<file path="src/rtl/rst_seq.sv">
// rst_seq: staggered release of NCH reset domains with per-channel delayed enables; all outputs registered.
// A filtered sreq restarts the sequence; define RST_SEQ_REVERSE_EN to drain channels high-to-low instead of clearing at once.
module rst_seq #(
  parameter int NCH   = 4,
  parameter int HOLD  = 8,
  parameter int STAGE = 4,
  parameter int ENAD  = 2,
  parameter int FILT  = 3
) (
  input  logic           clk,
  input  logic           rst,
  input  logic           sreq,
  output logic [NCH-1:0] rst_n,
  output logic [NCH-1:0] ena,
  output logic           busy,
  output logic           done
);

  localparam int HW = $clog2(HOLD + 1);
  localparam int SW = $clog2(STAGE + 1);
  localparam int CW = $clog2(NCH + 1);
  localparam int FW = $clog2(FILT + 1);

  localparam logic [HW-1:0] HOLD_LAST  = HW'(HOLD - 1);
  localparam logic [SW-1:0] STAGE_LAST = SW'(STAGE - 1);
  localparam logic [CW-1:0] CH_LAST    = CW'(NCH - 1);
  localparam logic [FW-1:0] FILT_MAX   = FW'(FILT);

`ifdef RST_SEQ_REVERSE_EN
  typedef enum logic [1:0] {
    S_HOLD    = 2'd0,
    S_RELEASE = 2'd1,
    S_RUN     = 2'd2,
    S_DRAIN   = 2'd3
  } state_t;
`else
  typedef enum logic [1:0] {
    S_HOLD    = 2'd0,
    S_RELEASE = 2'd1,
    S_RUN     = 2'd2
  } state_t;
`endif

  state_t                     state_q, state_d;
  logic [HW-1:0]              hold_cnt_q, hold_cnt_d;
  logic [SW-1:0]              stg_cnt_q, stg_cnt_d;
  logic [CW-1:0]              ch_q, ch_d;
  logic [FW-1:0]              filt_cnt_q, filt_cnt_d;
  logic [NCH-1:0]             rst_n_q, rst_n_d;
  logic [NCH-1:0][ENAD-1:0]   sh_q, sh_d;
  logic                       done_q, done_d;
  logic                       busy_q, busy_d;
  logic                       req_act;
  logic                       req_fire;

  // Saturating request filter: active from the edge it reaches FILT until sreq drops.
  always_comb begin
    filt_cnt_d = filt_cnt_q;
    if (!sreq) begin
      filt_cnt_d = '0;
    end else if (filt_cnt_q != FILT_MAX) begin
      filt_cnt_d = filt_cnt_q + FW'(1);
    end
  end

  assign req_act  = (filt_cnt_d == FILT_MAX);
  assign req_fire = req_act && (filt_cnt_q != FILT_MAX);

  always_comb begin
    state_d    = state_q;
    hold_cnt_d = hold_cnt_q;
    stg_cnt_d  = stg_cnt_q;
    ch_d       = ch_q;
    rst_n_d    = rst_n_q;

    case (state_q)
      S_HOLD: begin
        if (req_act) begin
          hold_cnt_d = '0;
        end else if (hold_cnt_q == HOLD_LAST) begin
          hold_cnt_d = '0;
          stg_cnt_d  = '0;
          ch_d       = CW'(1);
          rst_n_d[0] = 1'b1;
          state_d    = (NCH == 1) ? S_RUN : S_RELEASE;
        end else begin
          hold_cnt_d = hold_cnt_q + HW'(1);
        end
      end

      S_RELEASE: begin
        if (stg_cnt_q == STAGE_LAST) begin
          stg_cnt_d = '0;
          for (int i = 0; i < NCH; i++) begin
            if (CW'(i) == ch_q) rst_n_d[i] = 1'b1;
          end
          ch_d = ch_q + CW'(1);
          if (ch_q == CH_LAST) state_d = S_RUN;
        end else begin
          stg_cnt_d = stg_cnt_q + SW'(1);
        end
      end

      S_RUN: begin
        state_d = S_RUN;
      end

`ifdef RST_SEQ_REVERSE_EN
      S_DRAIN: begin
        if (stg_cnt_q == STAGE_LAST) begin
          stg_cnt_d = '0;
          for (int i = 0; i < NCH; i++) begin
            if (CW'(i) == ch_q) rst_n_d[i] = 1'b0;
          end
          if (ch_q == '0) begin
            hold_cnt_d = '0;
            state_d    = S_HOLD;
          end else begin
            ch_d = ch_q - CW'(1);
          end
        end else begin
          stg_cnt_d = stg_cnt_q + SW'(1);
        end
      end
`endif

      default: begin
        state_d = S_HOLD;
      end
    endcase

`ifdef RST_SEQ_REVERSE_EN
    // A release scheduled for the firing edge is cancelled; the top channel goes down first.
    if (req_fire && (state_q != S_DRAIN)) begin
      rst_n_d          = rst_n_q;
      rst_n_d[NCH-1]   = 1'b0;
      stg_cnt_d        = '0;
      hold_cnt_d       = '0;
      if (NCH == 1) begin
        state_d = S_HOLD;
      end else begin
        ch_d    = CW'(NCH - 2);
        state_d = S_DRAIN;
      end
    end
`else
    if (req_fire) begin
      rst_n_d    = '0;
      hold_cnt_d = '0;
      stg_cnt_d  = '0;
      state_d    = S_HOLD;
    end
`endif
  end

  // Enable delay lines follow rst_n but clear on the same edge rst_n falls.
  always_comb begin
    sh_d = sh_q;
    for (int i = 0; i < NCH; i++) begin
      if (!rst_n_d[i]) begin
        sh_d[i] = '0;
      end else begin
        sh_d[i] = ENAD'({sh_q[i], rst_n_q[i]});
      end
    end
    done_d = (state_d == S_RUN) && sh_d[NCH-1][ENAD-1];
    busy_d = !done_d;
  end

  always_ff @(posedge clk) begin
    if (rst) begin
      state_q    <= S_HOLD;
      hold_cnt_q <= '0;
      stg_cnt_q  <= '0;
      ch_q       <= '0;
      filt_cnt_q <= '0;
      rst_n_q    <= '0;
      sh_q       <= '0;
      done_q     <= 1'b0;
      busy_q     <= 1'b1;
    end else begin
      state_q    <= state_d;
      hold_cnt_q <= hold_cnt_d;
      stg_cnt_q  <= stg_cnt_d;
      ch_q       <= ch_d;
      filt_cnt_q <= filt_cnt_d;
      rst_n_q    <= rst_n_d;
      sh_q       <= sh_d;
      done_q     <= done_d;
      busy_q     <= busy_d;
    end
  end

  always_comb begin
    ena = '0;
    for (int i = 0; i < NCH; i++) begin
      ena[i] = sh_q[i][ENAD-1];
    end
  end

  assign rst_n = rst_n_q;
  assign done  = done_q;
  assign busy  = busy_q;

endmodule

</file>
<file path="config.mk">
export PLATFORM = asap7
export DESIGN_NAME = rst_seq
export DESIGN_NICKNAME = d
export VERILOG_FILES = /design/src/rtl/rst_seq.sv
export SDC_FILE = /design/constraint.sdc
export NUM_CORES = 1
export LEC_CHECK = 0
export ABC_AREA = 1
export BUFFER_PORTS_ARGS = -buffer_cell BUFx2_ASAP7_75t_R
export CORE_AREA = 1 1 6.8 7
export CORNER = WC
export CTS_CLUSTER_DIAMETER = 5
export DETAILED_ROUTE_END_ITERATION = 12
export DIE_AREA = 0 0 7.8 8
export GPL_TIMING_DRIVEN = 1
export PLACE_DENSITY = 0.81
export RECOVER_POWER = 50
export SLEW_MARGIN = 20
export SYNTH_ARGS = -nofsm -noshare
export SYNTH_HDL_FRONTEND = slang
export SYNTH_SLANG_ARGS = --single-unit
</file>
<file path="constraint.sdc">
# times in ps, capacitances in fF
create_clock -name clk -period 730 [get_ports clk]
set_input_delay 36.5 -clock clk [delete_from_list [all_inputs] [get_ports clk]]
set_output_delay 36.5 -clock clk [all_outputs]
set_load 0.5 [all_outputs]
</file>
==> flow_summary.rst, run 1 <==
.. list-table::
   :header-rows: 1

   * - Metric
     - Value
   * - Layout Area Growth over Synthesis
     - 10.13%
   * - Clock slew at reported path FFs
     - 72 ps
   * - Worst max-slew margin expressed relative to the limit
     - between 60% and 70%
   * - Pins over their slew limit
     - 0
   * - M3 wirelength from detailed routing
     - 128 um
   * - Cell accounting for the most synthesized area
     - DFFHQNx1
   * - DRT iter0 DRCs
     - 36
   * - M2 Track Usage GR
     - around an eighth
   * - Die span in y
     - around 8 um
   * - Worst hold stages
     - 2
   * - Filler Cell Count
     - 176
   * - Synthesized area per cell
     - ~0.13 sq um
   * - Endpoint of the worst hold-timing path
     - filt_cnt_q[0]
   * - Cell area power density
     - between 2000 and 3000 nW/um^2
   * - Share of final-layout standard cells stronger than drive strength 1
     - a little over a quarter
   * - Number of DRC violations after detailed routing
     - 0
   * - Synthesized netlist net count
     - 154
   * - Global placement routability congestion
     - between 0.4 and 0.5
   * - Number of placed cells counting well taps
     - ~200
   * - Total routed wire length on the M2 layer
     - approximately 93 um
   * - Fmax
     - roughly 2600 MHz
   * - Total number of yosys warnings
     - 1
   * - Register-to-register setup slack
     - ~350 ps
   * - Final hold viol count
     - 0
   * - RR Startpoint
     - filt_cnt_q[1]
   * - Busiest layer in global routing
     - M2
   * - Count of input and output buffers
     - 12
   * - Portion of synthesized cell area occupied by the leading cell type
     - approximately 42%
   * - Clock Latency Late Sink
     - a little under 80 ps
   * - Share of synthesized area occupied by flip-flops and latches
     - 42.36%
   * - Final number of setup-violating endpoints
     - 0
   * - Number of nets in the finished design
     - 166
   * - Estimated wirelength of the detail-placed design
     - just over 200 um
   * - M4 wirelength from detailed routing
     - between 10 and 15 um
   * - Slew @ Worst Pin
     - between 100 and 150 ps
   * - Clock Tree Buf Depth
     - 2
   * - Register bit count reported by yosys
     - 28
   * - Setup repair after global routing missed its margin
     - no
   * - Largest net degree at the start of global routing
     - 19
   * - Number of buffers added by the clock tree synthesis step
     - 3
   * - Final period utilization
     - between 50% and 60%
   * - Antenna fix cells
     - 0
   * - Vias per std cell
     - between 5 and 6
   * - H-Tree Level Count
     - 1
   * - Count of cells along the worst register-to-register path
     - 7
   * - Floorplan core area
     - between 30 and 40 sq um
   * - Instance count of the mapped netlist
     - around 150
   * - Number of ports placed on the die boundary
     - 13
   * - CTS tree
     - built
   * - Type of the worst setup path
     - flop to flop
   * - Number of rows in the core area
     - 21
   * - Minimum clock period after layout
     - between 300 and 400 ps
   * - Path class of the lowest-slack min-delay path
     - primary input to flop
   * - Global-route wire length before repair
     - 436 um
   * - Detailed-router iteration count before antenna repair
     - 2
   * - Buffer cell driving the clock tree root
     - BUFx2
   * - All-Layer GR Usage
     - 5.295%
   * - Worst hold margin
     - about 17 ps
   * - GR Util M4
     - between 1 and 1.5%
   * - Peak fanout along the critical path
     - 10
   * - Die footprint
     - between 60 and 70 sq um
   * - Number of buffers inserted to repair setup after CTS
     - 0
   * - Maximum capacitance violations
     - 0
   * - Capture instance of the worst register-to-register path
     - rst_n[1]
   * - Final ANT Viol Nets
     - 0
   * - Routed WL
     - between 200 and 250 um
   * - Setup TNS
     - 0 ps
   * - Final std cells w/o fill
     - a little over 200
   * - Detailed-route via count
     - 1124
   * - Area occupied by registers
     - a little over 8 sq um
   * - Hold Crit Start
     - sreq
   * - Starting density of the core
     - 59.39%
   * - Data required time at the worst endpoint
     - ~800 ps
   * - Clock tree sinks
     - 28
   * - Cts repair resizes
     - 0
   * - Kind of capture point of the worst setup path
     - flop
   * - Die W
     - just under 8 um
   * - Post-detailed-route wirelength per cell
     - about 1.2 um
   * - Kind of start point of the critical path
     - flop
   * - Total congestion overflow after global routing
     - 0
   * - Total standard cell area after synthesis
     - roughly 19 sq um
   * - Arrival time at the worst endpoint
     - about 430 ps
   * - Combined area of the multi-input logic cells
     - around 8.8 sq um
   * - Setup clock skew after layout
     - ~8 ps
   * - Distinct cells, synth
     - 25
   * - Total of hold buffers inserted after clock tree synthesis
     - 2
   * - Number of global-route vias before repair
     - ~1.1k
   * - Sum of internal, switching and leakage power
     - roughly 59 uW
   * - M3 usage in global routing
     - about a tenth
   * - Most area-consuming cells after synthesis
     - DFFHQNx1 (42%), INVx1 (6.8%), NAND3x1 (6.7%)
   * - Largest voltage drop on the vdd net
     - 2.165 mV
   * - Reported leakage power
     - roughly 0.26 uW
   * - Result of the run
     - complete, no violations
==> routing by layer <==
layer / up-vias / part of all wire (%)
M1: 483 / -
M2: 588 / 38
M3: 39 / 52
M4: 14 / 5.6
M5: 0 / 4.0
M6: 0 / 0
M7: - / 0
==> cells in the mapped netlist, drive strengths merged <==
cell / count
INV: 33
AND3: 6
BUF: 9
OR2: 2
AOI21: 9
NOR2: 14
XNOR2: 1
AO21: 4
DFFHQN: 28
OA31: 1
AND2: 8
NAND3: 8
OAI21: 9
OR3: 1
AND4: 3
OA211: 3
NAND2: 12
==> per-stage QoR <==
step / setup slack, ps / cell area, sq um / utilization, %
after global routing: 341.4 / 21.23 / 65.41
final: 352.3 / 21.23 / 65.41
after detailed placement: 367.1 / 20.60 / 63.48
after global placement: 373.2 / 20.60 / 63.48
after CTS: 355.0 / 21.04 / 64.82
after floorplan: 406.8 / 19.27 / -
==> area by class of cell <==
cell class	count	share of cell area (%)
Inverter	33	7.074
Clock buffer	3	1.030
Clock inverter	1	0.3434
Sequential cell	28	38.46
Multi-Input combinational cell	81	41.62
Tap cell	42	5.769
Timing Repair Buffer	16	5.701
==> report_power, final <==
part | switching, uW | internal, uW
Sequential | 0.979 | 37.1
Combinational | 3.57 | 2.44
Clock | 10.5 | 3.87
Total | 15.1 | 43.4
==> cell usage in the layout, fill, tap and decap left out <==
master    synthesis  routed
INVx1            30      30
DFFHQNx1         28      28
BUFx2             7      18
NOR2x1           13      13
AOI21x1           9       9
NAND2x1           9       9
OAI21x1           9       9
NAND3x1           8       8
AND2x2            7       7
AND3x1            6       6
AO21x1            4       4
OA211x2           3       3
NAND2x2           3       3
INVx3             1       2
INVx2             2       2
OR2x2             2       2
AND4x1            2       2
NOR2x2            1       1
AND2x4            1       1
OR3x1             1       1
XNOR2x2           1       1
OA31x2            1       1
AND4x2            1       1
BUFx4f            0       1
==> worst max-delay path by stage <==
stage,from,to,cells past startpoint
floorplan,stg_cnt_q[0],ch_q[0],6
global placement,filt_cnt_q[1],rst_n[1],5
detailed placement,filt_cnt_q[1],rst_n[1],5
CTS,filt_cnt_q[1],rst_n[1],5
global route,filt_cnt_q[1],rst_n[1],7
finish,filt_cnt_q[1],rst_n[1],7
==> registers in the layout, summed over array words and instances (netlist names) <==
name and flops:
ena 4, hold_cnt_q 4, rst_n 4, sh_q 4, ch_q 3, stg_cnt_q 3, filt_cnt_q 2, state_q 2
busy 1, done 1
==> logic make-up after synthesis <==
| logic type | synth area share, % |
|---|---|
| buffers and inverters | 11.80 |
| flip-flops | 42.36 |
| XOR/XNOR | 0.8321 |
| AND/OR/NAND/NOR | 29.35 |
| AO/OA/AOI/OAI | 15.66 |
==> critical path: stages, from the launching register on <==
cell and delay [ps]:
DFFHQNx1 106, NOR2x2 32, AOI21x1 42, BUFx2 64
BUFx4f 47, AND2x4 33, INVx2 12, NAND2x1 18
No activity file was read; power rests on OpenSTA's default activity.
==> inputs of run 2 (changes only) <==
--- a/config.mk
+++ b/config.mk
@@ -5,15 +5,15 @@
 export SDC_FILE = /design/constraint.sdc
 export NUM_CORES = 1
 export LEC_CHECK = 0
-export ABC_AREA = 1
+export ABC_AREA = 0
 export BUFFER_PORTS_ARGS = -buffer_cell BUFx2_ASAP7_75t_R
-export CORE_AREA = 1 1 6.8 7
+export CORE_AREA = 1 1 6.7 6.9
 export CORNER = WC
 export CTS_CLUSTER_DIAMETER = 5
 export DETAILED_ROUTE_END_ITERATION = 12
-export DIE_AREA = 0 0 7.8 8
+export DIE_AREA = 0 0 7.7 7.9
 export GPL_TIMING_DRIVEN = 1
-export PLACE_DENSITY = 0.81
+export PLACE_DENSITY = 0.78
 export RECOVER_POWER = 50
 export SLEW_MARGIN = 20
 export SYNTH_ARGS = -nofsm -noshare
==> constraint.sdc (replaced) <==
# times in ps, capacitances in fF
create_clock -name clk -period 370 [get_ports clk]
set_input_delay 18.5 -clock clk [delete_from_list [all_inputs] [get_ports clk]]
set_output_delay 18.5 -clock clk [all_outputs]
set_load 0.5 [all_outputs]
==> flow_summary.rst, run 2 <==
.. list-table::
   :header-rows: 1

   * - Metric
     - Value
   * - Starting density of the core
     - around 55%
   * - RR Startpoint
     - stg_cnt_q[2]
   * - Cell area power density
     - just under 6000 nW/um^2
   * - Share of synthesized area occupied by flip-flops and latches
     - between 40% and 50%
   * - Routed WL
     - 251 um
   * - Synthesized area per cell
     - 0.1246 sq um
   * - Peak fanout along the critical path
     - 3
   * - Clock tree sinks
     - 28
   * - Max stage delay cell, worst path
     - DFFHQNx1
   * - Count of cells along the worst register-to-register path
     - 5
   * - Slowest stage delay, CP
     - approximately 94 ps
   * - Busiest layer in global routing
     - M2
   * - Most area-consuming cells after synthesis
     - DFFHQNx1 (46%), INVx1 (7.2%), OA211x2 (5.3%)
   * - Setup clock skew after layout
     - approximately 8 ps
   * - Count of input and output buffers
     - 12
   * - Register bit count reported by yosys
     - 28
   * - Total standard cell area after synthesis
     - 17.70 sq um
   * - Clock slew at reported path FFs
     - slightly below 70 ps
   * - Buffer cell driving the clock tree root
     - BUFx2
   * - Final std cells w/o fill
     - 200
   * - Number of nets in the finished design
     - 162
   * - Maximum capacitance violations
     - 0
   * - H-Tree Level Count
     - 1
   * - Arrival time at the worst endpoint
     - between 400 and 500 ps
   * - M2 Track Usage GR
     - between 10% and 20%
   * - GR Util M4
     - about 1.7%
   * - Endpoint of the worst hold-timing path
     - filt_cnt_q[0]
   * - Kind of capture point of the worst setup path
     - flop
   * - Kind of start point of the critical path
     - flop
   * - Minimum clock period after layout
     - between 300 and 400 ps
   * - Global placement routability congestion
     - 0.4933
   * - Floorplan core area
     - between 30 and 40 sq um
   * - CTS tree
     - built
   * - Portion of synthesized cell area occupied by the leading cell type
     - between 40% and 50%
   * - Path class of the lowest-slack min-delay path
     - primary input to flop
   * - Setup TNS
     - 0 ps
   * - All-Layer GR Usage
     - 5.607%
   * - Die footprint
     - roughly 61 sq um
   * - Total buffers and inverters traversed by the critical path
     - 1
   * - Die span in y
     - 7.900 um
   * - Number of ports placed on the die boundary
     - 13
   * - Number of buffers inserted to repair setup after CTS
     - 0
   * - M3 wirelength from detailed routing
     - approximately 120 um
   * - Result of the run
     - complete, no violations
   * - Clock Tree Buf Depth
     - 2
   * - Cts repair resizes
     - 0
   * - Largest net degree at the start of global routing
     - 17
   * - Worst hold stages
     - 3
   * - Number of global-route vias before repair
     - 1090
   * - Detailed-router iteration count before antenna repair
     - 2
   * - Most repeated cell in the gate-level netlist after synthesis
     - INVx1
   * - Setup slack after placement
     - about 15 ps
   * - Hold Crit Start
     - sreq
   * - Number of DRC violations after detailed routing
     - 0
   * - Top Family by Delay on Critical Path
     - simple AND/OR/NAND/NOR gates
   * - Distinct cells, synth
     - 25
   * - List of most frequent post-synthesis cells
     - INVx1 (29), DFFHQNx1 (28), NOR2x1 (10), OR3x1 (10), BUFx2 (9)
   * - Data required time at the worst endpoint
     - around 450 ps
   * - Type of the worst setup path
     - flop to flop
   * - Synthesized netlist net count
     - between 100 and 150
   * - Post-detailed-route wirelength per cell
     - 1.255 um
   * - Final ANT Viol Nets
     - 0
   * - Number of buffers added by the clock tree synthesis step
     - 3
   * - Global-route wire length before repair
     - roughly 440 um
   * - Cell accounting for the most synthesized area
     - DFFHQNx1
   * - Worst max-slew margin expressed relative to the limit
     - about two thirds
   * - Slew @ Worst Pin
     - 111.7 ps
   * - Clock Latency Late Sink
     - ~76 ps
   * - Estimated wirelength of the detail-placed design
     - around 200 um
   * - M3 usage in global routing
     - between 10% and 20%
   * - Final setup slack of the worst path
     - around 7 ps
   * - Setup repair after global routing missed its margin
     - no
   * - Post-synthesis async set-or-reset flop share
     - 0%
   * - Pins over their slew limit
     - 0
   * - Total number of yosys warnings
     - 1
   * - Layout Area Growth over Synthesis
     - 12.36%
   * - Number of placed cells counting well taps
     - 191
   * - Most used DFF post-synth
     - DFFHQNx1
   * - Largest voltage drop on the vdd net
     - 4.255 mV
   * - Final number of setup-violating endpoints
     - 0
   * - Final period utilization
     - between 90% and 100%
   * - Most Frequent Cell on Critical Path
     - OR3x1
   * - M4 wirelength from detailed routing
     - 24 um
   * - Share of final-layout standard cells stronger than drive strength 1
     - 32.28%
   * - Capture instance of the worst register-to-register path
     - busy
   * - Crit path cell chain
     - INVx1, OR5x1, OR3x1, AO32x1, OR3x1
   * - Detailed-route via count
     - around 1.1k
   * - Register-to-register setup slack
     - 7 ps
   * - Commonest cells after routing, fill and taps aside
     - INVx1 (29), DFFHQNx1 (28), BUFx2 (28)
   * - Die W
     - 7.700 um
   * - DRT iter0 DRCs
     - 30
   * - Fmax
     - roughly 2800 MHz
   * - Vias per std cell
     - 5.650
   * - Total congestion overflow after global routing
     - 0
   * - Instance count of the mapped netlist
     - 142
   * - Antenna fix cells
     - 0
   * - Number of rows in the core area
     - 21
   * - Worst setup path startpoint
     - stg_cnt_q[2]
   * - Final hold viol count
     - 0
   * - Reported leakage power
     - approximately 0.25 uW
   * - Total routed wire length on the M2 layer
     - about 97 um
   * - Leading cell type in the layout, fill and taps excluded
     - INVx1
-- run 2: how the worst max path moves through the flow --
stage          cells past startpoint  slack [ps]  endpoint
2_1_floorplan                      7           9   ch_q[1]
3_3_place_gp                       5          19      busy
3_5_place_dp                       5          15      busy
4_1_cts                            5          10      busy
5_1_grt                            5         0.4      done
6_report                           5           7      busy
-- run 2: final cells by class --
| cell class | count | area [sq um] |
|---|---|---|
| Sequential cell | 28 | 8.165 |
| Multi-Input combinational cell | 71 | 7.013 |
| Clock buffer | 3 | 0.2187 |
| Clock inverter | 1 | 0.07290 |
| Fill cell | 171 | 12.26 |
| Timing Repair Buffer | 25 | 1.823 |
| Tap cell | 42 | 1.225 |
| Inverter | 30 | 1.371 |
-- run 2: metal layers --
metal | part of all wire, % | up-vias
M7 | 0 | -
M6 | 0 | 0
M5 | 3.2 | 0
M4 | 9.6 | 10
M3 | 48 | 65
M2 | 39 | 571
M1 | - | 484
-- run 2: timing repair --
item,in CTS,in global routing
endpoints found under the setup margin,0,0
hold buffers,4,1
hold endpoints to repair,4,1
-- run 2: per-stage QoR --
step / hold WS (ps) / cell area [sq um] / utilization [%] / total power (uW)
2_1_floorplan: 11.50 / 17.70 / - / 89.24
4_1_cts: 0.1557 / 19.81 / 61.63 / 116.7
3_3_place_gp: 51.47 / 19.23 / 59.82 / 90.65
6_report: 15.67 / 19.89 / 61.86 / 116.1
3_5_place_dp: 51.51 / 19.23 / 59.82 / 90.86
5_1_grt: 9.112 / 19.89 / 61.86 / 120.3
-- run 2: cells by family (layout without fill, tap and decap cells) --
logic type,after synthesis,count (layout),synth area share (%)
buf+inv,43,59,14.25
compound gates,23,23,14.66
flops,28,28,46.13
simple gates,48,48,24.96
-- run 2: tightest hold or removal path: cells and delay by family --
| family | cells | cell delay (ps) |
|---|---|---|
| AO/OA/AOI/OAI | 1 | 51 |
| buffers and inverters | 2 | 54 |
-- run 2: power breakdown --
group / leakage, uW / switching, uW / internal, uW
clock network: 0.00389 / 20.0 / 7.61
logic: 0.172 / 7.23 / 6.47
registers: 0.0722 / 1.69 / 72.9
==> inputs of run 3 (changes only) <==
--- a/config.mk
+++ b/config.mk
@@ -13,6 +13,7 @@
 export DETAILED_ROUTE_END_ITERATION = 12
 export DIE_AREA = 0 0 7.7 7.9
 export GPL_TIMING_DRIVEN = 1
+export MAX_ROUTING_LAYER = M5
 export PLACE_DENSITY = 0.78
 export RECOVER_POWER = 50
 export SLEW_MARGIN = 20
==> flow_summary.rst, run 3 (same netlist as run 2, synthesis figures left out) <==
.. list-table::
   :header-rows: 1

   * - Metric
     - Value
   * - Result of the run
     - complete, no violations
   * - Setup TNS
     - 0 ps
   * - Layout Area Growth over Synthesis
     - 13.26%
   * - All-Layer GR Usage
     - about 7.4%
   * - Number of buffers added by the clock tree synthesis step
     - 3
   * - Detailed-router iteration count before antenna repair
     - 2
   * - Clock Tree Buf Depth
     - 2
   * - Commonest cells after routing, fill and taps aside
     - BUFx2 (30), INVx1 (28), DFFHQNx1 (28)
   * - Worst hold margin
     - roughly 16 ps
   * - Floorplan core area
     - around 32 sq um
   * - Minimum clock period after layout
     - 364.4 ps
   * - Share of final-layout standard cells stronger than drive strength 1
     - roughly 34%
   * - Leading cell type in the layout, fill and taps excluded
     - BUFx2
   * - Global-route wire length before repair
     - about 440 um
   * - Post-route cell area
     - 20.05 sq um
   * - Routed WL
     - between 200 and 300 um
   * - DRT iter0 DRCs
     - 23
   * - Placement-stage cell area
     - 19.23 sq um
   * - Pins over their slew limit
     - 0
   * - Cell area power density
     - about 6000 nW/um^2
   * - Arrival time at the worst endpoint
     - 443 ps
   * - Total congestion overflow after global routing
     - 0
   * - Number of global-route vias before repair
     - roughly 1.1k
   * - CTS tree
     - built
   * - Vias per std cell
     - approximately 5.6
   * - Setup repair after global routing missed its margin
     - no
   * - Type of the worst setup path
     - flop to flop
   * - Post-detailed-route wirelength per cell
     - about 1.3 um
   * - Worst max-slew margin expressed relative to the limit
     - approximately 65%
   * - Kind of capture point of the worst setup path
     - flop
   * - Largest voltage drop on the vdd net
     - 4.212 mV
   * - Maximum capacitance violations
     - 0
   * - Data required time at the worst endpoint
     - 449 ps
   * - Detailed-route via count
     - around 1.1k
   * - Reported leakage power
     - between 0.2 and 0.3 uW
   * - Area occupied by registers
     - roughly 8.2 sq um
   * - Clock Latency Late Sink
     - 76 ps
   * - Sum of internal, switching and leakage power
     - around 120 uW
   * - Number of rows in the core area
     - 21
   * - Fmax
     - 2744 MHz
   * - Count of input and output buffers
     - 12
   * - Peak fanout along the critical path
     - 3
   * - Buffer cell driving the clock tree root
     - BUFx2
   * - Clock tree sinks
     - 28
   * - Final period utilization
     - between 90 and 100%
   * - Combined area of the multi-input logic cells
     - ~7 sq um
   * - Filler Cell Count
     - 176
   * - Starting density of the core
     - ~55%
   * - Estimated wirelength of the detail-placed design
     - just under 200 um
   * - Largest net degree at the start of global routing
     - 17
   * - Register-to-register setup slack
     - 6 ps
   * - Final hold viol count
     - 0
   * - Die footprint
     - 60.83 sq um
   * - Global placement routability congestion
     - 0.5460
   * - H-Tree Level Count
     - 1
   * - Antenna fix cells
     - 0
   * - Die span in y
     - 7.900 um
   * - Final number of setup-violating endpoints
     - 0
   * - Slew @ Worst Pin
     - between 100 and 150 ps
   * - Die W
     - around 7.7 um
   * - Setup clock skew after layout
     - 7.876 ps
   * - Path class of the lowest-slack min-delay path
     - primary input to flop
   * - Number of DRC violations after detailed routing
     - 0
   * - Kind of start point of the critical path
     - flop
   * - Number of nets in the finished design
     - 164
   * - Clock slew at reported path FFs
     - 70 ps
   * - Number of ports placed on the die boundary
     - 13
   * - Final ANT Viol Nets
     - 0
## run 3: cell type report
type                       instances  share of cell area, %
clock buffer                       3                  1.091
clock inverter                     1                 0.3636
inverter                          30                  6.909
multi-input combinational         71                  34.98
sequential                        28                  40.73
tap                               42                  6.109
timing repair buffer              27                  9.818
## run 3: what timing repair did
item / 4_1_cts / 5_1_grt
hold endpoints to repair: 4 / 0
setup buffers: 0 / 2
hold buffers: 5 / 0
endpoints found under the setup margin: 0 / 3
gates resized for setup: 0 / 1
## run 3: metrics by stage
step / setup slack, ps / util [%] / cells
4_1_cts: 5.343 / 61.86 / 200
2_1_floorplan: 9.249 / - / 142
3_5_place_dp: 13.40 / 59.82 / 191
6_report: 5.606 / 62.36 / 202
3_3_place_gp: 19.00 / 59.82 / 191
5_1_grt: 1.579 / 62.36 / 202
## run 3: report_power, final
group | internal, uW | switching (uW)
combinational | 6.87 | 7.51
clock | 7.61 | 20.1
sequential | 72.9 | 1.59
total | 87.3 | 29.2
## run 3: path summary, 6_finish.rpt
kind / start / end / cells past startpoint
worst min register to register: sh_q[2] / ena[1] / 2
worst max-delay path: stg_cnt_q[2] / busy / 5
worst max register to register: stg_cnt_q[2] / busy / 5
worst min-delay path: sreq / filt_cnt_q[0] / 3
## run 3: critical path, stage by stage (launching register included)
cell      delay (ps)
DFFHQNx1         101
INVx2             21
OR5x1             79
OR3x1             53
AO32x1            63
OR3x1             49
## run 3: metal layers
metal,GRT usage [%],routed length (um),up-vias,part of all wire (%)
M1,-,-,487,-
M2,11.97,104,589,40
M3,11.88,128,49,50
M4,1.572,17,13,6.6
M5,2.238,7,0,2.7
M6,-,0,0,0
M7,-,0,-,0
